<file path="src/rtl/trap_sequencer_if.sv">
// Bundle of commit-stage request, CSR file and redirect signals seen by
// trap_sequencer. The master side is the pipeline/CSR environment; the
// slave side is the sequencer itself.
interface trap_sequencer_if #(
  parameter int unsigned XLEN = 64
);
  // commit-stage request
  logic            req_valid;
  logic            req_ready;
  logic [XLEN-1:0] req_pc;
  logic            req_ecall;
  logic            req_mret;
  logic            irq_pending;
  // CSR file access
  logic            csr_ren;
  logic [11:0]     csr_raddr;
  logic [XLEN-1:0] csr_rdata;
  logic            csr_wen1;
  logic [11:0]     csr_waddr1;
  logic [XLEN-1:0] csr_wdata1;
  logic            csr_wen2;
  logic [11:0]     csr_waddr2;
  logic [XLEN-1:0] csr_wdata2;
  logic            csr_ecall;
  logic            csr_mret;
  logic            handle_timer_intr;
  // pipeline control
  logic            redirect_valid;
  logic [XLEN-1:0] redirect_pc;
  logic            stall;
  logic [31:0]     trap_count;

  modport master (
    output req_valid, req_pc, req_ecall, req_mret, irq_pending, csr_rdata,
    input  req_ready, csr_ren, csr_raddr,
    input  csr_wen1, csr_waddr1, csr_wdata1,
    input  csr_wen2, csr_waddr2, csr_wdata2,
    input  csr_ecall, csr_mret, handle_timer_intr,
    input  redirect_valid, redirect_pc, stall, trap_count
  );

  modport slave (
    input  req_valid, req_pc, req_ecall, req_mret, irq_pending, csr_rdata,
    output req_ready, csr_ren, csr_raddr,
    output csr_wen1, csr_waddr1, csr_wdata1,
    output csr_wen2, csr_waddr2, csr_wdata2,
    output csr_ecall, csr_mret, handle_timer_intr,
    output redirect_valid, redirect_pc, stall, trap_count
  );
endinterface

</file>
<file path="src/rtl/trap_sequencer.sv">
// trap_sequencer: sequences ecall / timer-interrupt trap entry and mret
// return against a dual-write-port machine-mode CSR file, stalling the
// pipeline for the whole sequence and finishing with a PC redirect.
// Optional macro TRAP_VECTORED_EN: vectored mtvec mode (mode bits 01)
// offsets the interrupt target by 4*TIMER_CAUSE.
module trap_sequencer #(
  parameter int unsigned XLEN        = 64,
  parameter int unsigned ECALL_CAUSE = 11,
  parameter int unsigned TIMER_CAUSE = 7
) (
  input  logic               clock,
  input  logic               reset,
  trap_sequencer_if.slave    bus
);

  localparam logic [2:0] S_IDLE   = 3'd0;
  localparam logic [2:0] S_RD_VEC = 3'd1;
  localparam logic [2:0] S_WR_CSR = 3'd2;
  localparam logic [2:0] S_RD_EPC = 3'd3;
  localparam logic [2:0] S_REDIR  = 3'd4;

  localparam logic [1:0] K_INT   = 2'd0;
  localparam logic [1:0] K_ECALL = 2'd1;
  localparam logic [1:0] K_MRET  = 2'd2;

  localparam logic [11:0] A_MTVEC  = 12'h305;
  localparam logic [11:0] A_MEPC   = 12'h341;
  localparam logic [11:0] A_MCAUSE = 12'h342;

  logic [2:0]      r_state;
  logic [1:0]      r_kind;
  logic [XLEN-1:0] r_pc;
  logic [XLEN-1:0] r_vec;
  logic [XLEN-1:0] r_epc;
  logic [31:0]     r_trap_count;

  logic            w_accept;
  logic [XLEN-1:0] w_base;
  logic [XLEN-1:0] w_trap_target;
  logic [XLEN-1:0] w_cause;

  assign w_accept = bus.req_valid && (r_state == S_IDLE) &&
                    (bus.irq_pending || bus.req_ecall || bus.req_mret);

  assign w_base  = r_vec & ~XLEN'(3);
  assign w_cause = (r_kind == K_INT) ? {1'b1, (XLEN-1)'(TIMER_CAUSE)}
                                     : XLEN'(ECALL_CAUSE);

`ifdef TRAP_VECTORED_EN
  assign w_trap_target = ((r_kind == K_INT) && (r_vec[1:0] == 2'b01))
                         ? w_base + XLEN'(4 * TIMER_CAUSE) : w_base;
`else
  assign w_trap_target = w_base;
`endif

  // state machine plus latched request kind, pc and CSR read results
  always_ff @(posedge clock) begin
    if (reset) begin
      r_state <= S_IDLE;
      r_kind  <= K_INT;
      r_pc    <= '0;
      r_vec   <= '0;
      r_epc   <= '0;
    end else begin
      case (r_state)
        S_IDLE: begin
          if (w_accept) begin
            r_pc <= bus.req_pc;
            if (bus.irq_pending) begin
              r_kind  <= K_INT;
              r_state <= S_RD_VEC;
            end else if (bus.req_ecall) begin
              r_kind  <= K_ECALL;
              r_state <= S_RD_VEC;
            end else begin
              r_kind  <= K_MRET;
              r_state <= S_RD_EPC;
            end
          end
        end
        S_RD_VEC: begin
          r_vec   <= bus.csr_rdata;
          r_state <= S_WR_CSR;
        end
        S_WR_CSR: r_state <= S_REDIR;
        S_RD_EPC: begin
          r_epc   <= bus.csr_rdata;
          r_state <= S_REDIR;
        end
        default:  r_state <= S_IDLE;
      endcase
    end
  end

  // trap entries counted on leaving WR_CSR so the count is visible during REDIR
  always_ff @(posedge clock) begin
    if (reset) r_trap_count <= '0;
    else       r_trap_count <= r_trap_count + 32'(r_state == S_WR_CSR);
  end

  // output decode; reset forces every output to its idle value in the same cycle
  always_comb begin
    bus.req_ready         = 1'b0;
    bus.stall             = 1'b0;
    bus.csr_ren           = 1'b0;
    bus.csr_raddr         = '0;
    bus.csr_wen1          = 1'b0;
    bus.csr_waddr1        = '0;
    bus.csr_wdata1        = '0;
    bus.csr_wen2          = 1'b0;
    bus.csr_waddr2        = '0;
    bus.csr_wdata2        = '0;
    bus.csr_ecall         = 1'b0;
    bus.csr_mret          = 1'b0;
    bus.handle_timer_intr = 1'b0;
    bus.redirect_valid    = 1'b0;
    bus.redirect_pc       = '0;
    bus.trap_count        = '0;
    if (!reset) begin
      bus.trap_count = r_trap_count;
      bus.req_ready  = (r_state == S_IDLE);
      bus.stall      = (r_state != S_IDLE);
      case (r_state)
        S_RD_VEC: begin
          bus.csr_ren   = 1'b1;
          bus.csr_raddr = A_MTVEC;
        end
        S_WR_CSR: begin
          bus.csr_wen1          = 1'b1;
          bus.csr_waddr1        = A_MEPC;
          bus.csr_wdata1        = r_pc;
          bus.csr_wen2          = 1'b1;
          bus.csr_waddr2        = A_MCAUSE;
          bus.csr_wdata2        = w_cause;
          bus.csr_ecall         = (r_kind == K_ECALL);
          bus.handle_timer_intr = (r_kind == K_INT);
        end
        S_RD_EPC: begin
          bus.csr_ren   = 1'b1;
          bus.csr_raddr = A_MEPC;
        end
        S_REDIR: begin
          bus.redirect_valid = 1'b1;
          if (r_kind == K_MRET) begin
            bus.redirect_pc = r_epc;
            bus.csr_mret    = 1'b1;
          end else begin
            bus.redirect_pc = w_trap_target;
          end
        end
        default: ;
      endcase
    end
  end

endmodule

</file>
<file path="src/flat_wrapper.sv">
// flat-port wrapper written by rule: the top's interface ports become plain ports
module trap_sequencer_flat 
#(
  parameter int unsigned XLEN        = 64,
  parameter int unsigned ECALL_CAUSE = 11,
  parameter int unsigned TIMER_CAUSE = 7
)
  (clock, reset, bus_req_valid, bus_req_pc, bus_req_ecall, bus_req_mret, bus_irq_pending, bus_csr_rdata, bus_req_ready, bus_csr_ren, bus_csr_raddr, bus_csr_wen1, bus_csr_waddr1, bus_csr_wdata1, bus_csr_wen2, bus_csr_waddr2, bus_csr_wdata2, bus_csr_ecall, bus_csr_mret, bus_handle_timer_intr, bus_redirect_valid, bus_redirect_pc, bus_stall, bus_trap_count);
  trap_sequencer_if #(.XLEN(XLEN)) bus_i ();
  input  logic clock;
  input  logic reset;
  input wire logic [$bits(bus_i.req_valid)-1:0] bus_req_valid;
  input wire logic [$bits(bus_i.req_pc)-1:0] bus_req_pc;
  input wire logic [$bits(bus_i.req_ecall)-1:0] bus_req_ecall;
  input wire logic [$bits(bus_i.req_mret)-1:0] bus_req_mret;
  input wire logic [$bits(bus_i.irq_pending)-1:0] bus_irq_pending;
  input wire logic [$bits(bus_i.csr_rdata)-1:0] bus_csr_rdata;
  output wire logic [$bits(bus_i.req_ready)-1:0] bus_req_ready;
  output wire logic [$bits(bus_i.csr_ren)-1:0] bus_csr_ren;
  output wire logic [$bits(bus_i.csr_raddr)-1:0] bus_csr_raddr;
  output wire logic [$bits(bus_i.csr_wen1)-1:0] bus_csr_wen1;
  output wire logic [$bits(bus_i.csr_waddr1)-1:0] bus_csr_waddr1;
  output wire logic [$bits(bus_i.csr_wdata1)-1:0] bus_csr_wdata1;
  output wire logic [$bits(bus_i.csr_wen2)-1:0] bus_csr_wen2;
  output wire logic [$bits(bus_i.csr_waddr2)-1:0] bus_csr_waddr2;
  output wire logic [$bits(bus_i.csr_wdata2)-1:0] bus_csr_wdata2;
  output wire logic [$bits(bus_i.csr_ecall)-1:0] bus_csr_ecall;
  output wire logic [$bits(bus_i.csr_mret)-1:0] bus_csr_mret;
  output wire logic [$bits(bus_i.handle_timer_intr)-1:0] bus_handle_timer_intr;
  output wire logic [$bits(bus_i.redirect_valid)-1:0] bus_redirect_valid;
  output wire logic [$bits(bus_i.redirect_pc)-1:0] bus_redirect_pc;
  output wire logic [$bits(bus_i.stall)-1:0] bus_stall;
  output wire logic [$bits(bus_i.trap_count)-1:0] bus_trap_count;
  assign bus_i.req_valid = bus_req_valid;
  assign bus_i.req_pc = bus_req_pc;
  assign bus_i.req_ecall = bus_req_ecall;
  assign bus_i.req_mret = bus_req_mret;
  assign bus_i.irq_pending = bus_irq_pending;
  assign bus_i.csr_rdata = bus_csr_rdata;
  assign bus_req_ready = bus_i.req_ready;
  assign bus_csr_ren = bus_i.csr_ren;
  assign bus_csr_raddr = bus_i.csr_raddr;
  assign bus_csr_wen1 = bus_i.csr_wen1;
  assign bus_csr_waddr1 = bus_i.csr_waddr1;
  assign bus_csr_wdata1 = bus_i.csr_wdata1;
  assign bus_csr_wen2 = bus_i.csr_wen2;
  assign bus_csr_waddr2 = bus_i.csr_waddr2;
  assign bus_csr_wdata2 = bus_i.csr_wdata2;
  assign bus_csr_ecall = bus_i.csr_ecall;
  assign bus_csr_mret = bus_i.csr_mret;
  assign bus_handle_timer_intr = bus_i.handle_timer_intr;
  assign bus_redirect_valid = bus_i.redirect_valid;
  assign bus_redirect_pc = bus_i.redirect_pc;
  assign bus_stall = bus_i.stall;
  assign bus_trap_count = bus_i.trap_count;
  trap_sequencer #(.XLEN(XLEN), .ECALL_CAUSE(ECALL_CAUSE), .TIMER_CAUSE(TIMER_CAUSE)) u_core (.clock(clock), .reset(reset), .bus(bus_i));
endmodule
</file>
<file path="config.mk">
export PLATFORM = asap7
export DESIGN_NAME = trap_sequencer_flat
export DESIGN_NICKNAME = d
export VERILOG_FILES = /design/src/rtl/trap_sequencer_if.sv /design/src/rtl/trap_sequencer.sv /design/src/flat_wrapper.sv
export SDC_FILE = /design/constraint.sdc
export NUM_CORES = 1
export LEC_CHECK = 0
export BUFFER_PORTS_ARGS = -buffer_cell BUFx2_ASAP7_75t_R
export CAP_MARGIN = 20
export CORE_ASPECT_RATIO = 1.1
export CORE_MARGIN = 2.5
export CORE_UTILIZATION = 50
export CORNER = WC
export DETAILED_ROUTE_END_ITERATION = 10
export HOLD_SLACK_MARGIN = 15.0
export PLACE_DENSITY = 0.89
export SKIP_CTS_REPAIR_TIMING = 1
export SLEW_MARGIN = 20
export SYNTH_ARGS = -nofsm -noshare
export SYNTH_HDL_FRONTEND = slang
export SYNTH_SLANG_ARGS = --single-unit
</file>
<file path="constraint.sdc">
# times in ps, capacitances in fF
create_clock -name clock -period 800 [get_ports clock]
set_input_delay 40 -clock clock [delete_from_list [all_inputs] [get_ports clock]]
set_output_delay 40 -clock clock [all_outputs]
set_load 3 [all_outputs]
</file>
<file path="asap7_excerpts/config.mk">
# Excerpt of asap7/config.mk
# The design's config.mk overrides what is set with ?=.
export DONT_USE_CELLS          = *x1p*_ASAP7* *xp*_ASAP7*
export DONT_USE_CELLS          += SDF* ICG*
export IO_PLACER_H             ?= M4
export IO_PLACER_V             ?= M5
export MIN_ROUTING_LAYER       ?= M2
export MIN_CLK_ROUTING_LAYER   ?= M4
export MAX_ROUTING_LAYER       ?= M7
</file>
<file path="asap7_excerpts/tech.lef">
# Excerpt of asap7/lef/asap7_tech_1x_201209.lef
LAYER M2
  TYPE ROUTING ;
  DIRECTION HORIZONTAL ;
  WIDTH 0.018 ;
  PITCH 0.045 0.036 ;
END M2
LAYER M3
  TYPE ROUTING ;
  DIRECTION VERTICAL ;
  PITCH 0.036 ;
  WIDTH 0.018 ;
END M3
LAYER M4
  TYPE ROUTING ;
  DIRECTION HORIZONTAL ;
  PITCH 0.048 ;
  WIDTH 0.024 ;
END M4
LAYER M5
  TYPE ROUTING ;
  DIRECTION VERTICAL ;
  PITCH 0.048 ;
  WIDTH 0.024 ;
END M5
LAYER M6
  TYPE ROUTING ;
  DIRECTION HORIZONTAL ;
  PITCH 0.064 ;
  WIDTH 0.032 ;
END M6
LAYER M7
  TYPE ROUTING ;
  DIRECTION VERTICAL ;
  PITCH 0.064 ;
  WIDTH 0.032 ;
  TYPE ROUTING ;
  DIRECTION VERTICAL ;
END M7
# Excerpt of asap7/lef/asap7sc7p5t_28_R_1x_220121a.lef
SITE asap7sc7p5t
  CLASS CORE ;
  SIZE 0.054 BY 0.270 ;
END asap7sc7p5t
</file>
<file path="asap7_excerpts/setRC.tcl">
# Excerpt of asap7/setRC.tcl
# kohm/um and fF/um, for estimates until the routed wires are extracted.
set_layer_rc -layer M2 -resistance 4.62311E-02 -capacitance 1.84542E-01
set_layer_rc -layer M3 -resistance 3.63251E-02 -capacitance 1.53955E-01
set_layer_rc -layer M4 -resistance 2.03083E-02 -capacitance 1.89434E-01
set_layer_rc -layer M5 -resistance 1.93005E-02 -capacitance 1.71593E-01
set_layer_rc -layer M6 -resistance 1.18619E-02 -capacitance 1.76146E-01
set_layer_rc -layer M7 -resistance 1.25311E-02 -capacitance 1.47030E-01
set_wire_rc -signal -resistance 3.23151E-02 -capacitance 1.73323E-01
set_wire_rc -clock -resistance 5.13971E-02 -capacitance 1.44549E-01
</file>
<file path="asap7_excerpts/cells.lib">
/* Parts of the Liberty data used for synthesis and timing (excerpt, values as in the source). It
   holds, for a selection of cell families, the type with the most total area after synthesis of the
   first run. It also covers part of the worst setup path after layout of the first run. Delay
   tables are given for some arcs of that path, cut to the rows and columns near its slews and
   loads. The other tables are samples, cut to their first index points. Units and nominal
   conditions, the same in each file, are given once. Everything else is left out. */
/* asap7/lib/NLDM/asap7sc7p5t_INVBUF_RVT_SS_nldm_220122.lib.gz */
library (asap7sc7p5t_INVBUF_RVT_SS_nldm_211120) {
  delay_model : table_lookup;
  capacitive_load_unit (1,ff);
  leakage_power_unit : "1pW";
  time_unit : "1ps";
  voltage_unit : "1V";
  nom_temperature : 100;
  nom_voltage : 0.63;
  operating_conditions (PVT_0P63V_100C) {
    process : 1;
    temperature : 100;
    voltage : 0.63;
  }
  lu_table_template (delay_template_7x7_x1) {
    variable_1 : input_net_transition;
    variable_2 : total_output_net_capacitance;
  }
  power_lut_template (power_template_7x7_x1) {
    variable_1 : input_transition_time;
    variable_2 : total_output_net_capacitance;
  }
  cell (BUFx2_ASAP7_75t_R) {
    area : 0.0729;
    leakage_power () {
      value : 1885.9;
    }
    pin (Y) {
      direction : output;
      function : "A";
      max_capacitance : 92.16;
      internal_power () {
        related_pin : "A";
        rise_power (power_template_7x7_x1) {
          index_1 ("5, 10");
          index_2 ("1.44, 2.88, 5.76");
          values ( \
            "0.136934, 0.143171, 0.148052", \
            "0.135041, 0.141069, 0.146002" \
          );
        }
      }
    }
    pin (A) {
      direction : input;
      capacitance : 0.5065;
    }
  }
  cell (BUFx5_ASAP7_75t_R) {
    area : 0.11664;
    pin (Y) {
      direction : output;
      function : "A";
      max_capacitance : 184.32;
      timing () {
        related_pin : "A";
        timing_sense : positive_unate;
        timing_type : combinational;
        cell_fall (delay_template_7x7_x1) {
          index_1 ("40, 80, 160");
          index_2 ("5.76, 11.52, 23.04");
          values ( \
            "50.4419, 57.6762, 70.1283", \
            "63.8142, 71.0839, 83.3676", \
            "82.1227, 90.0061, 102.934" \
          );
        }
      }
    }
    pin (A) {
      direction : input;
      capacitance : 0.587514;
    }
  }
  cell (INVx2_ASAP7_75t_R) {
    area : 0.05832;
    pin (Y) {
      direction : output;
      function : "!A";
      max_capacitance : 92.16;
      timing () {
        related_pin : "A";
        timing_sense : negative_unate;
        timing_type : combinational;
        cell_fall (delay_template_7x7_x1) {
          index_1 ("80, 160, 320");
          index_2 ("1.44, 2.88, 5.76, 11.52");
          values ( \
            "23.0666, 31.2309, 43.3065, 60.842", \
            "31.041, 42.288, 59.2652, 84.1483", \
            "41.5641, 57.5085, 81.2322, 115.708" \
          );
        }
      }
    }
    pin (A) {
      direction : input;
      capacitance : 1.10936;
    }
  }
}
/* asap7/lib/NLDM/asap7sc7p5t_OA_RVT_SS_nldm_211120.lib.gz */
library (asap7sc7p5t_OA_RVT_SS_nldm_211120) {
  cell (OA211x2_ASAP7_75t_R) {
    area : 0.11664;
    leakage_power () {
      value : 2244.72;
    }
    pin (Y) {
      direction : output;
      function : "(A1 * B * C) + (A2 * B * C)";
      max_capacitance : 92.16;
    }
    pin (A1) {
      direction : input;
      capacitance : 0.452518;
    }
    pin (A2) {
      direction : input;
      capacitance : 0.481403;
    }
    pin (B) {
      direction : input;
      capacitance : 0.364942;
    }
    pin (C) {
      direction : input;
      capacitance : 0.375156;
    }
  }
}
/* asap7/lib/NLDM/asap7sc7p5t_SEQ_RVT_SS_nldm_220123.lib */
library (asap7sc7p5t_SEQ_RVT_SS_nldm_220123) {
  lu_table_template (delay_template_7x7) {
    variable_1 : input_net_transition;
    variable_2 : total_output_net_capacitance;
  }
  power_lut_template (passive_power_template_7x1) {
    variable_1 : input_transition_time;
  }
  cell (DFFHQNx1_ASAP7_75t_R) {
    area : 0.2916;
    leakage_power () {
      value : 3148.24;
    }
    pin (QN) {
      direction : output;
      function : "IQN";
      max_capacitance : 46.08;
      timing () {
        related_pin : "CLK";
        timing_sense : non_unate;
        timing_type : rising_edge;
        cell_rise (delay_template_7x7) {
          index_1 ("20, 40");
          index_2 ("2.88, 5.76");
          values ( \
            "94.5251, 115.641", \
            "101.323, 122.435" \
          );
        }
      }
    }
    pin (CLK) {
      direction : input;
      capacitance : 0.446638;
      internal_power () {
        when : "(!D * !QN)";
        fall_power (passive_power_template_7x1) {
          index_1 ("5, 10, 20");
          values ( \
            "0.451302, 0.449199, 0.445102" \
          );
        }
      }
    }
    pin (D) {
      direction : input;
      capacitance : 0.524726;
    }
    ff (IQN,IQNN) {
      clocked_on : "CLK";
      next_state : "!D";
    }
  }
}
/* asap7/lib/NLDM/asap7sc7p5t_SIMPLE_RVT_SS_nldm_211120.lib.gz */
library (asap7sc7p5t_SIMPLE_RVT_SS_nldm_211120) {
  lu_table_template (delay_template_7x7_x1) {
    variable_1 : input_net_transition;
    variable_2 : total_output_net_capacitance;
  }
  cell (NOR2x1_ASAP7_75t_R) {
    area : 0.08748;
    pin (Y) {
      direction : output;
      function : "(!A * !B)";
      max_capacitance : 46.08;
      timing () {
        related_pin : "B";
        timing_sense : negative_unate;
        timing_type : combinational;
        cell_rise (delay_template_7x7_x1) {
          index_1 ("40, 80");
          index_2 ("0.72, 1.44");
          values ( \
            "20.4932, 26.8619", \
            "25.4163, 33.7926" \
          );
        }
      }
    }
    pin (A) {
      direction : input;
      capacitance : 0.940205;
    }
    pin (B) {
      direction : input;
      capacitance : 0.955654;
    }
  }
  cell (OR2x2_ASAP7_75t_R) {
    area : 0.08748;
    pin (Y) {
      direction : output;
      function : "(A) + (B)";
      max_capacitance : 92.16;
      timing () {
        related_pin : "B";
        timing_sense : positive_unate;
        timing_type : combinational;
        cell_fall (delay_template_7x7_x1) {
          index_1 ("40, 80, 160");
          index_2 ("5.76, 11.52");
          values ( \
            "58.7949, 73.7992", \
            "69.2034, 84.3822", \
            "82.8681, 98.4139" \
          );
        }
      }
    }
    pin (A) {
      direction : input;
      capacitance : 0.473034;
    }
    pin (B) {
      direction : input;
      capacitance : 0.486821;
    }
  }
  cell (OR3x1_ASAP7_75t_R) {
    area : 0.08748;
    pin (Y) {
      direction : output;
      function : "(A) + (B) + (C)";
      max_capacitance : 46.08;
      timing () {
        related_pin : "A";
        timing_sense : positive_unate;
        timing_type : combinational;
        cell_fall (delay_template_7x7_x1) {
          index_1 ("40, 80, 160");
          index_2 ("1.44, 2.88, 5.76");
          values ( \
            "54.2611, 63.2867, 78.7947", \
            "64.1409, 73.3708, 89.0467", \
            "77.2032, 86.6937, 102.781" \
          );
        }
      }
    }
    pin (A) {
      direction : input;
      capacitance : 0.549179;
    }
    pin (B) {
      direction : input;
      capacitance : 0.510903;
    }
    pin (C) {
      direction : input;
      capacitance : 0.511424;
    }
  }
}
</file>
### The excerpt's cells in the synthesized netlist of the first run

Cells by type:

| cell type | number | area of all instances (µm²) |
|---|---|---|
| DFFHQNx1 | 227 | 66.193 |
| BUFx2 | 455 | 33.170 |
| OA211x2 | 254 | 29.627 |
| NOR2x1 | 109 | 9.535 |
| OR3x1 | 32 | 2.799 |
| OR2x2 | 5 | 0.437 |
| INVx2 | 2 | 0.117 |
| other types (25) | 465 | 39.512 |
| all cells | 1549 | 181.390 |

### Slew, load and delay along the final worst setup path of the first run

Loads are pin plus wire capacitance. Wire resistance can move a delay away from a plain table lookup.

| launch | value |
|---|---|
| path type | reg-to-output |
| clock arrival at the launching flip-flop | 145.9 ps |

Arcs:

| cell type | arc | transitions | wire delay to the input (ps) | input transition (ps) | load (fF) | cell delay (ps) |
|---|---|---|---|---|---|---|
| DFFHQNx1 | CLK->QN | rise->rise | 0.0 | 22.6 | 5.29 | 112.8 |
| INVx2 | A->Y | rise->fall | 0.5 | 93.8 | 3.64 | 36.3 |
| OR3x1 | A->Y | fall->fall | 0.5 | 41.1 | 2.79 | 62.9 |
| OR2x2 | B->Y | fall->fall | 0.2 | 41.2 | 6.68 | 61.0 |
| BUFx5 | A->Y | fall->fall | 0.5 | 47.1 | 5.97 | 52.8 |
| BUFx16f | A->Y | fall->fall | 1.0 | 24.5 | 36.57 | 38.3 |
| BUFx16f | A->Y | fall->fall | 19.9 | 73.1 | 31.73 | 57.3 |
| NOR2x1 | B->Y | fall->rise | 8.2 | 45.1 | 1.25 | 25.9 |
| BUFx2 | A->Y | rise->rise | 0.2 | 32.6 | 4.31 | 43.9 |

| at the end point | value |
|---|---|
| arrival time | 669.0 ps |
| data required time | 760.0 ps |
| slack | 91.0 ps |

==> results.rst, run 1 <==
.. list-table::
   :header-rows: 1

   * - Metric
     - Value
   * - Run status
     - finished, violations left
   * - Violations in the final reports
     - hold timing
   * - Share of flip-flops with an asynchronous set or reset after synthesis
     - 0%
   * - Starting Density
     - 50.9%
   * - Total global routing track utilization
     - 8.52%
   * - Number of inserted diodes
     - 0
   * - Die Wd
     - 23.2 um
   * - Maximum clock frequency
     - 1410 MHz
   * - Number of distinct library cell variants in the gate-level netlist after synthesis
     - 32
   * - Post-synthesis xor/xnor area fraction
     - 0.265%
   * - Total Nets Final
     - 2025
   * - Aggregate negative setup slack
     - 0 ps
   * - Share of Yosys cell area claimed by the top area cell type
     - 36.5%
   * - Class of the worst hold path
     - in -> reg
   * - Final instance count without filler cells
     - 2055
   * - Crit path max-delay family
     - buffers and inverters
   * - Arrival @ worst endpoint
     - ~670 ps
   * - Seq/Total Area, Yosys
     - 36.5%
   * - Insertion delay to the later sink of the worst-skew pair
     - 146 ps
   * - Average vias per placed instance
     - 7.11
   * - Fin worst setup slack
     - 91.0 ps
   * - Netlist area before placement
     - 181 sq um
   * - Final weighted congestion of routability-driven global placement
     - 0.606
   * - DPL Wire Length
     - ~3300 um
   * - Crit share post-route
     - about nine tenths
   * - Global-route wire length before repair
     - 6360 um
   * - Clock sink count
     - 227
   * - Dominant combinational cell family by area after synthesis
     - simple AND/OR/NAND/NOR gates
   * - Maximum count of clock buffers along a single path
     - 3
   * - Main synth FF type
     - DFFHQNx1
   * - Maxcap violations
     - 0
   * - RSZ-0062 raised after global routing
     - false
   * - Routed via count
     - 14600
   * - Adder and majority cell fraction of the synthesized area
     - 0%
   * - Cell type contributing the most total cell area after synthesis
     - DFFHQNx1
   * - Fraction of final layout cells with drive strength greater than 1
     - between 50 and 60%
   * - Syn Inst Count
     - 1549
   * - Worst setup skew after layout
     - about 12 ps
   * - Pre-CTS worst setup slack
     - 270 ps
   * - Overflow after GRT
     - 0
   * - Core Rows
     - 73
   * - Cell repeated most along the worst path
     - BUFx16f
   * - Main area contributors after synthesis
     - DFFHQNx1, BUFx2, OA211x2, NAND2x1, NOR2x1
   * - First-pass iteration count of the detailed router
     - 6
   * - Peak VDD IR
     - roughly 0.0012 V
   * - Clk root buf
     - BUFx4
   * - Syn. warnings
     - 1
   * - Setup Viol. Count Final
     - 0
   * - Slowest Stage Delay on Critical Path
     - 113 ps
   * - Max-Slew Margin vs Limit
     - 31.7%
   * - Final Max Tran Viols
     - 0
   * - Average instance area after synthesis
     - 0.117 sq um
   * - Post-synthesis to final-layout area growth
     - 19.2%
   * - Clock-pin slew on the worst setup and hold paths
     - 23 ps
   * - Post-synthesis share of cell area spent on and, or, nand and nor gates
     - between 20% and 30%
   * - Placed cells
     - roughly 1700
   * - Remaining antenna violation count
     - 0
   * - Worst path slowest cell
     - DFFHQNx1
   * - Level count of the clock H-tree
     - 1
   * - Sum of internal, switching and leakage power
     - 638 uW
   * - Most common cell in the netlist
     - BUFx2
   * - Maximum number of pins on one net before global-route repair
     - 126
   * - Final routed wire length divided by cell count
     - 2.54 um
   * - IO Pins
     - 403
   * - Full die area
     - approximately 580 sq um
   * - Maximum net fanout on the critical path
     - 30
   * - CTS Buf Count
     - 29
   * - Quantity of I/O buffers inserted on ports
     - 320
   * - Required arrival time at the worst endpoint
     - 760 ps
   * - CP Capture Type
     - output pin
   * - CP Buf/Inv Count
     - 5
   * - Leak Pwr
     - ~3 uW
   * - Iter 0 DRT Violations
     - between 400 and 500
   * - Final routed wirelength across all metal layers
     - between 5000 and 6000 um
   * - Die H
     - 25.0 um
   * - Worst-case hold slack
     - -54.0 ps
   * - Fin. Hold Viols
     - 59
   * - Worst path cell trace
     - INVx2, OR3x1, OR2x2, BUFx5, BUFx16f, BUFx16f, NOR2x1, BUFx2
   * - Compound-cell area share of the yosys netlist
     - 18.6%
   * - Clock tree from TritonCTS
     - built
   * - Most common library cells after synthesis
     - BUFx2, NAND2x1, OA211x2
   * - Post-route DRC violation count
     - 0
   * - Area of the core
     - 357 sq um
   * - Synthesis-stage register bit count
     - 227
   * - Vias in the first global route
     - 11200
   * - WS Path Type
     - reg -> out
   * - Power per unit of standard cell area
     - 2950 nW/um^2
   * - Min Clock Period, post-route
     - 709 ps
   * - Kind of start point of the critical path
     - flip-flop
   * - Slew at the pin with the worst max-slew slack
     - between 200 and 250 ps
-- state kept, by name, indices dropped and copies added (netlist names) --
| name | count |
|---|---|
| u_core.r_epc | 64 |
| u_core.r_kind | 2 |
| u_core.r_pc | 64 |
| u_core.r_state | 3 |
| u_core.r_trap_count | 32 |
| u_core.r_vec | 62 |
-- stage by stage --
step	instance area (sq um)	utilization [%]
2_1_floorplan	185	-
3_3_place_gp	180	50.6
3_5_place_dp	180	50.6
4_1_cts	187	52.5
5_1_grt	216	60.7
6_report	216	60.7
-- power breakdown --
group          total [uW]  switching, uW  internal (uW)
Clock                 213           93.4            119
Combinational         123           58.7           62.3
Sequential            302           13.8            288
-- cells in the final DEF (no fill, tap or decap), types with 6 or more instances in the layout --
master and instances:
BUFx2 680, NAND2x1 259, OA211x2 254, DFFHQNx1 227
NOR2x1 109, INVx1 89, TIELOx1 82, OR3x1 32
BUFx8 26, AND3x1 23, OR4x1 15, OAI21x1 12
BUFx16f 9, BUFx4f 8, AND4x1 7, AND2x2 7
AND5x1 7, OR5x1 6, AO21x1 6
-- routing by layer --
metal	GRT usage (%)	wire length, um	vias to the layer above	part of all wire (%)
M7	0	0	-	0
M5	2.86	282	2	5.4
M6	0	0	0	0
M4	8.82	1070	253	20
M2	17.0	1610	7509	31
M1	-	-	5407	-
M3	13.9	2260	1433	43
-- path summary, 6_finish.rpt --
path                           startpoint                 endpoint  cells after the start  slack (ps)
setup reg to reg        u_core.r_state[2]           u_core.r_pc[3]                      8         225
hold reg to reg   u_core.r_trap_count[18]  u_core.r_trap_count[18]                      2         110
setup / recovery        u_core.r_state[2]       bus_csr_wdata1[22]                      8          91
hold / removal           bus_csr_rdata[6]          u_core.r_epc[6]                      2         -54
-- cell type report --
cell class	instances	area, sq um
fillers	1416	140
multi-input cells	769	77.4
flip-flops and latches	227	66.2
repair buffers	690	53.9
clock buffers	48	6.72
well taps	146	4.26
inverters	92	4.10
tie cells	82	3.59
clock inverters	1	0.0729
-- cells by family (layout without fill, tap and decap cells) --
logic type | Yosys count | in the layout
XOR/XNOR | 3 | 3
flip-flops | 227 | 227
AND/OR/NAND/NOR | 480 | 480
AO/OA/AOI/OAI | 286 | 286
buffers and inverters | 552 | 831
other | 1 | 82
Power figures use the tool's default switching activity.
==> run 2, diff against run 1 <==
Settings changed: CELL_PAD_IN_SITES_DETAIL_PLACEMENT from default to 1, CELL_PAD_IN_SITES_GLOBAL_PLACEMENT from default to 1, CORE_UTILIZATION 50 to 44, PLACE_DENSITY 0.89 to 0.95.
==> results.rst, run 2 (same netlist as run 1, synthesis figures left out) <==
.. list-table::
   :header-rows: 1

   * - Metric
     - Value
   * - Worst path slowest cell
     - BUFx2 (was DFFHQNx1)
   * - Max-Slew Margin vs Limit
     - 20.8% (was 31.7%)
   * - Most frequent standard cell in the layout excluding fill and tap cells
     - BUFx2 (unchanged)
   * - Worst setup skew after layout
     - 14.4 ps (was 11.9 ps)
   * - Min Clock Period, post-route
     - 721 ps (was 709 ps)
   * - Full die area
     - 641 sq um (was 578 sq um)
   * - RSZ-0062 raised after global routing
     - false (unchanged)
   * - Crit share post-route
     - 90.2% (was 88.6%)
   * - Post-route DRC violation count
     - 0 (unchanged)
   * - WS Path Type
     - reg -> out (unchanged)
   * - Die H
     - 26.3 um (was 25.0 um)
   * - Slew at the pin with the worst max-slew slack
     - 253 ps (was 219 ps)
   * - Kind of start point of the critical path
     - flip-flop (unchanged)
   * - Post-synthesis to final-layout area growth
     - 18.9% (was 19.2%)
   * - RR Startpoint
     - u_core.r_state[1] (was u_core.r_state[2])
   * - Violations in the final reports
     - hold timing (unchanged)
   * - Maxcap violations
     - 0 (unchanged)
   * - Registers with the most flip-flops
     - u_core.r_epc (64), u_core.r_pc (64), u_core.r_vec (62) (unchanged)
   * - Clock tree from TritonCTS
     - built (unchanged)
   * - Fin. Hold Viols
     - 69 (was 59)
   * - Final weighted congestion of routability-driven global placement
     - 0.561 (was 0.606)
   * - Placed cell areas
     - 181 sq um (was 180 sq um)
   * - Area of the core
     - 406 sq um (was 357 sq um)
   * - Peak VDD IR
     - 0.00132 V (was 0.00119 V)
   * - Non-Filler Cell Area, Final
     - 216 sq um (about the same)
   * - Final routed wire length divided by cell count
     - 3.09 um (was 2.54 um)
   * - Maximum count of clock buffers along a single path
     - 3 (unchanged)
   * - Maximum clock frequency
     - 1390 MHz (was 1410 MHz)
   * - Crit path max-delay family
     - buffers and inverters (unchanged)
   * - CTS Buf Count
     - 29 (unchanged)
   * - Final routed wirelength across all metal layers
     - 6400 um (was 5230 um)
   * - DPL Wire Length
     - 3650 um (was 3260 um)
   * - R2R depth
     - 6 (was 8)
   * - Level count of the clock H-tree
     - 1 (unchanged)
   * - Aggregate negative setup slack
     - 0 ps (unchanged)
   * - IO Pins
     - 403 (unchanged)
   * - Core Rows
     - 78 (was 73)
   * - Commonest non-fill, non-tap cells in the layout
     - BUFx2, NAND2x1, OA211x2, DFFHQNx1, NOR2x1 (unchanged)
   * - Class of the worst hold path
     - in -> reg (unchanged)
   * - Fraction of final layout cells with drive strength greater than 1
     - 54.0% (about the same)
   * - First-pass iteration count of the detailed router
     - 4 (was 6)
   * - Clock-pin slew on the worst setup and hold paths
     - 27 ps (was 23 ps)
   * - Slowest Stage Delay on Critical Path
     - 101 ps (was 113 ps)
   * - Insertion delay to the later sink of the worst-skew pair
     - 152 ps (was 146 ps)
   * - Number of inserted diodes
     - 0 (unchanged)
   * - Vias in the first global route
     - 12100 (was 11200)
   * - CP Capture Type
     - output pin (unchanged)
   * - Routed via count
     - 14900 (was 14600)
   * - Maximum number of pins on one net before global-route repair
     - 121 (was 126)
   * - Total Nets Final
     - 2022 (was 2025)
   * - Quantity of I/O buffers inserted on ports
     - 320 (unchanged)
   * - Average vias per placed instance
     - 7.19 (was 7.11)
   * - Overflow after GRT
     - 0 (unchanged)
   * - Global-route wire length before repair
     - 7250 um (was 6360 um)
   * - Capturing point of the worst reg2reg path
     - u_core.r_pc[25] (was u_core.r_pc[3])
   * - Iter 0 DRT Violations
     - 454 (was 427)
   * - Worst-case hold slack
     - -60.3 ps (was -54.0 ps)
   * - Clk root buf
     - BUFx4 (unchanged)
   * - Required arrival time at the worst endpoint
     - 760 ps (about the same)
   * - Arrival @ worst endpoint
     - 681 ps (was 669 ps)
   * - Starting Density
     - 44.7% (was 50.9%)
   * - Internal reg-to-reg setup slack
     - 193 ps (was 225 ps)
   * - Maximum net fanout on the critical path
     - 81 (was 30)
   * - Worst path cell trace
     - INVx1, NAND2x1, BUFx6f, BUFx2, NAND2x1, OA211x2, BUFx2 (was INVx2, OR3x1, OR2x2, BUFx5, BUFx16f, BUFx16f, NOR2x1, BUFx2)
   * - Clock sink count
     - 227 (unchanged)
   * - Final Max Tran Viols
     - 0 (unchanged)
   * - Hold_sp
     - bus_req_pc[46] (was bus_csr_rdata[6])
   * - Remaining antenna violation count
     - 0 (unchanged)
   * - CP Buf/Inv Count
     - 4 (was 5)
   * - Worst hold stages
     - 2 (unchanged)
   * - Run status
     - finished, violations left (unchanged)
   * - Worst hold path endpoint
     - u_core.r_pc[46] (was u_core.r_epc[6])
   * - Power per unit of standard cell area
     - 3190 nW/um^2 (was 2950 nW/um^2)
   * - Leak Pwr
     - 2.96 uW (was 3.01 uW)
   * - Total global routing track utilization
     - 8.85% (was 8.52%)
   * - Setup Viol. Count Final
     - 0 (unchanged)
   * - Fill cell count
     - 2915 (was 1416)
   * - Die Wd
     - 24.4 um (was 23.2 um)
-- run 2: final cells by class --
class | count | area [sq um] | area share [%]
clock buffers | 52 | 8.33 | 3.86
clock inverters | 2 | 0.175 | 0.0811
inverters | 92 | 4.10 | 1.90
multi-input cells | 769 | 77.4 | 35.9
flip-flops and latches | 227 | 66.2 | 30.7
well taps | 156 | 4.55 | 2.11
tie cells | 82 | 3.59 | 1.66
repair buffers | 687 | 51.2 | 23.8
-- run 2: power by group --
group / switching, uW / internal [uW]
clock: 106 / 155
sequential: 14.9 / 288
combinational: 61.1 / 59.8
-- run 2: worst max-delay path by stage --
stage	slack [ps]	from	to	cells past startpoint
detailed placement	198	reset	bus_redirect_pc[63]	6
finish	79	u_core.r_kind[1]	bus_redirect_pc[60]	7
floorplan	325	u_core.r_state[2]	bus_csr_wdata2[2]	6
global placement	209	reset	bus_redirect_pc[9]	6
CTS	101	u_core.r_state[2]	bus_redirect_pc[63]	5
global route	47	u_core.r_kind[1]	bus_redirect_pc[60]	7
-- run 2: layer usage --
metal | wire [um] | vias up | part of all wire (%) | GRT usage, %
M7 | 0 | - | 0 | 0
M6 | 0 | 0 | 0 | 0
M3 | 3080 | 1267 | 48 | 16.1
M4 | 971 | 233 | 15 | 7.64
M1 | - | 5406 | - | -
M2 | 2020 | 7959 | 32 | 17.0
M5 | 326 | 0 | 5.1 | 3.12
-- run 2: per-stage QoR --
step	hold WS, ps	util (%)	std cells	setup slack, ps	power [uW]
5_1_grt	-72.7	53.1	2067	46.8	702
3_3_place_gp	95.8	44.6	1664	209	397
6_report	-60.3	53.1	2067	78.6	687
4_1_cts	-72.9	46.7	1718	101	650
2_1_floorplan	69.0	-	1630	325	401
3_5_place_dp	96.2	44.6	1664	198	399
==> run 3, diff against run 2 <==
Settings changed: ABC_AREA from default to 1, CELL_PAD_IN_SITES_DETAIL_PLACEMENT 1 to default, CELL_PAD_IN_SITES_GLOBAL_PLACEMENT 1 to default, CORE_UTILIZATION 44 to 50, PLACE_DENSITY 0.95 to 0.88.
==> results.rst, run 3 <==
.. list-table::
   :header-rows: 1

   * - Metric
     - Value
   * - CP Capture Type
     - output pin (unchanged)
   * - Sum of internal, switching and leakage power
     - 653 uW (was 687 uW)
   * - Global-route wire length before repair
     - 6840 um (was 7250 um)
   * - Syn Inst Count
     - 1662 (was 1549)
   * - Critical path launch point
     - u_core.r_state[0] (was u_core.r_kind[1])
   * - Clock tree from TritonCTS
     - built (unchanged)
   * - Main synth FF type
     - DFFHQNx1 (unchanged)
   * - Die H
     - 25.2 um (was 26.3 um)
   * - Most common library cells after synthesis
     - BUFx2, INVx1, OA21x2 (was BUFx2, NAND2x1, OA211x2)
   * - Number of inserted diodes
     - 0 (unchanged)
   * - Syn. warnings
     - 1 (unchanged)
   * - Run status
     - completed (was finished, violations left)
   * - Total global routing track utilization
     - 8.88% (was 8.85%)
   * - Clock-pin slew on the worst setup and hold paths
     - 24 ps (was 27 ps)
   * - IO Pins
     - 403 (unchanged)
   * - Final routed wirelength across all metal layers
     - 5510 um (was 6400 um)
   * - Setup Viol. Count Final
     - 0 (unchanged)
   * - Final routed wire length divided by cell count
     - 2.35 um (was 3.09 um)
   * - Share of flip-flops with an asynchronous set or reset after synthesis
     - 0% (unchanged)
   * - First-pass iteration count of the detailed router
     - 4 (unchanged)
   * - Fill cell count
     - 1520 (was 2915)
   * - Quantity of I/O buffers inserted on ports
     - 320 (unchanged)
   * - Maximum net fanout on the critical path
     - 45 (was 81)
   * - WS Path Type
     - reg -> out (unchanged)
   * - Kind of start point of the critical path
     - flip-flop (unchanged)
   * - Maxcap violations
     - 0 (unchanged)
   * - Placed cells
     - 1896 (was 1664)
   * - Remaining antenna violation count
     - 0 (unchanged)
   * - Total Nets Final
     - 2310 (was 2022)
   * - Synthesis-stage register bit count
     - 227 (unchanged)
   * - Level count of the clock H-tree
     - 1 (unchanged)
   * - Fraction of final layout cells with drive strength greater than 1
     - 55.6% (was 54.0%)
   * - Average instance area after synthesis
     - 0.112 sq um (was 0.117 sq um)
   * - Iter 0 DRT Violations
     - 462 (was 454)
   * - Maximum clock frequency
     - 1400 MHz (was 1390 MHz)
   * - Final weighted congestion of routability-driven global placement
     - 0.570 (was 0.561)
   * - Full die area
     - 590 sq um (was 641 sq um)
   * - Final Max Tran Viols
     - 0 (unchanged)
   * - Insertion delay to the later sink of the worst-skew pair
     - 144 ps (was 152 ps)
   * - Aggregate negative setup slack
     - 0 ps (unchanged)
   * - Worst-case hold slack
     - 8.04 ps (was -60.3 ps)
   * - Netlist area before placement
     - 186 sq um (was 181 sq um)
   * - Hold_sp
     - bus_req_pc[4] (was bus_req_pc[46])
   * - Clk root buf
     - BUFx4 (unchanged)
   * - Fin. Hold Viols
     - 0 (was 69)
   * - Min Clock Period, post-route
     - 717 ps (was 721 ps)
   * - Worst setup skew after layout
     - 8.55 ps (was 14.4 ps)
   * - Maximum count of clock buffers along a single path
     - 3 (unchanged)
   * - Worst hold path endpoint
     - u_core.r_pc[4] (was u_core.r_pc[46])
   * - Die Wd
     - 23.4 um (was 24.4 um)
   * - Most frequent standard cell in the layout excluding fill and tap cells
     - BUFx2 (unchanged)
   * - Required arrival time at the worst endpoint
     - 760 ps (about the same)
   * - Class of the worst hold path
     - in -> reg (unchanged)
   * - Area of the core
     - 366 sq um (was 406 sq um)
   * - Leak Pwr
     - 3.21 uW (was 2.96 uW)
   * - Core Rows
     - 74 (was 78)
   * - Worst hold stages
     - 5 (was 2)
   * - Starting Density
     - 50.9% (was 44.7%)
   * - Arrival @ worst endpoint
     - 677 ps (was 681 ps)
   * - Routed via count
     - 15600 (was 14900)
   * - RR Startpoint
     - u_core.r_state[0] (was u_core.r_state[1])
   * - Vias in the first global route
     - 12400 (was 12100)
   * - Average vias per placed instance
     - 6.65 (was 7.19)
   * - Commonest non-fill, non-tap cells in the layout
     - BUFx2, INVx1, OA21x2, DFFHQNx1, NAND2x1 (was BUFx2, NAND2x1, OA211x2, DFFHQNx1, NOR2x1)
   * - Most common cell in the netlist
     - BUFx2 (unchanged)
   * - Post-route DRC violation count
     - 0 (unchanged)
   * - DPL Wire Length
     - 3470 um (was 3650 um)
   * - Maximum number of pins on one net before global-route repair
     - 108 (was 121)
   * - CTS Buf Count
     - 28 (was 29)
   * - Registers with the most flip-flops
     - u_core.r_epc (64), u_core.r_pc (64), u_core.r_vec (62) (unchanged)
   * - Crit share post-route
     - 89.6% (was 90.2%)
   * - Peak VDD IR
     - 0.00126 V (was 0.00132 V)
   * - Max-Slew Margin vs Limit
     - 14.1% (was 20.8%)
   * - Internal reg-to-reg setup slack
     - 230 ps (was 193 ps)
   * - Main area contributors after synthesis
     - DFFHQNx1, OA21x2, BUFx2, OA211x2, NAND2x1 (was DFFHQNx1, BUFx2, OA211x2, NAND2x1, NOR2x1)
   * - Cell type contributing the most total cell area after synthesis
     - DFFHQNx1 (unchanged)
   * - Number of distinct library cell variants in the gate-level netlist after synthesis
     - 31 (was 32)
   * - Post-synthesis to final-layout area growth
     - 24.4% (was 18.9%)
   * - Final instance count without filler cells
     - 2344 (was 2067)
   * - Seq/Total Area, Yosys
     - 35.6% (was 36.5%)
   * - R2R depth
     - 8 (was 6)
   * - Power per unit of standard cell area
     - 2820 nW/um^2 (was 3190 nW/um^2)
   * - RSZ-0062 raised after global routing
     - false (unchanged)
   * - Clock sink count
     - 227 (unchanged)
   * - Slew at the pin with the worst max-slew slack
     - 275 ps (was 253 ps)
   * - Capturing point of the worst reg2reg path
     - u_core.r_pc[16] (was u_core.r_pc[25])
   * - Share of Yosys cell area claimed by the top area cell type
     - 35.6% (was 36.5%)
   * - Overflow after GRT
     - 0 (unchanged)
## run 3: changes by cell type after synthesis, moves of 25 or more
cell,change
OA211x2,-127
INVx1,+201
NAND2x1,-105
NOR2x1,-25
OR3x1,-25
OA21x2,+259
BUFx2,-156
AND3x1,+63
## run 3: worst max-delay path, stage by stage (launching register included)
cell,delay [ps]
DFFHQNx3,181
AND4x1,156
BUFx3,78
OA21x2,39
OA21x2,33
BUFx2,38
## run 3: routing by layer
layer  part of all wire [%]  track usage [%]  routed length (um)
M7                    0.091                0                   5
M6                    0.018                0                   1
M5                      5.6             3.47                 307
M4                       17             7.49                 920
M3                       46             15.9                2550
M2                       31             17.2                1720
## run 3: logic make-up after synthesis
kind of cell           Yosys count  share of synthesized area (%)
other                            1                         0.0235
AO/OA/AOI/OAI                  423                           24.4
XOR/XNOR                         8                          0.697
AND/OR/NAND/NOR                373                           18.6
buffers and inverters          630                           20.7
flip-flops                     227                           35.6
## run 3: worst max path at each step
stage	slack (ps)	end
finish	83	bus_redirect_pc[4]
global route	43	bus_redirect_pc[4]
CTS	73	bus_redirect_pc[23]
detailed placement	232	bus_redirect_pc[23]
global placement	238	bus_redirect_pc[46]
floorplan	366	bus_csr_wdata2[2]
## run 3: area by class of cell
class	instances	area (sq um)	share of cell area, %
Multi-Input combinational cell	804	81.3	35.1
Sequential cell	227	66.2	28.6
Timing Repair Buffer	739	55.9	24.1
Inverter	294	13.0	5.62
Clock buffer	50	7.22	3.12
Tap cell	148	4.32	1.86
Tie cell	82	3.59	1.55
## run 3: metrics by stage
step | cell area (sq um) | setup slack (ps) | util (%)
finish | 232 | 83.5 | 63.3
global route | 232 | 43.4 | 63.3
CTS | 201 | 73.1 | 55.0
detailed placement | 194 | 232 | 53.0
global placement | 194 | 238 | 53.0
floorplan | 190 | 366 | -
## run 3: report_power, final
part	leakage [uW]	internal, uW	switching, uW
Clock	0.130	129	93.6
Sequential	0.601	289	6.45
Combinational	2.48	65.1	66.6
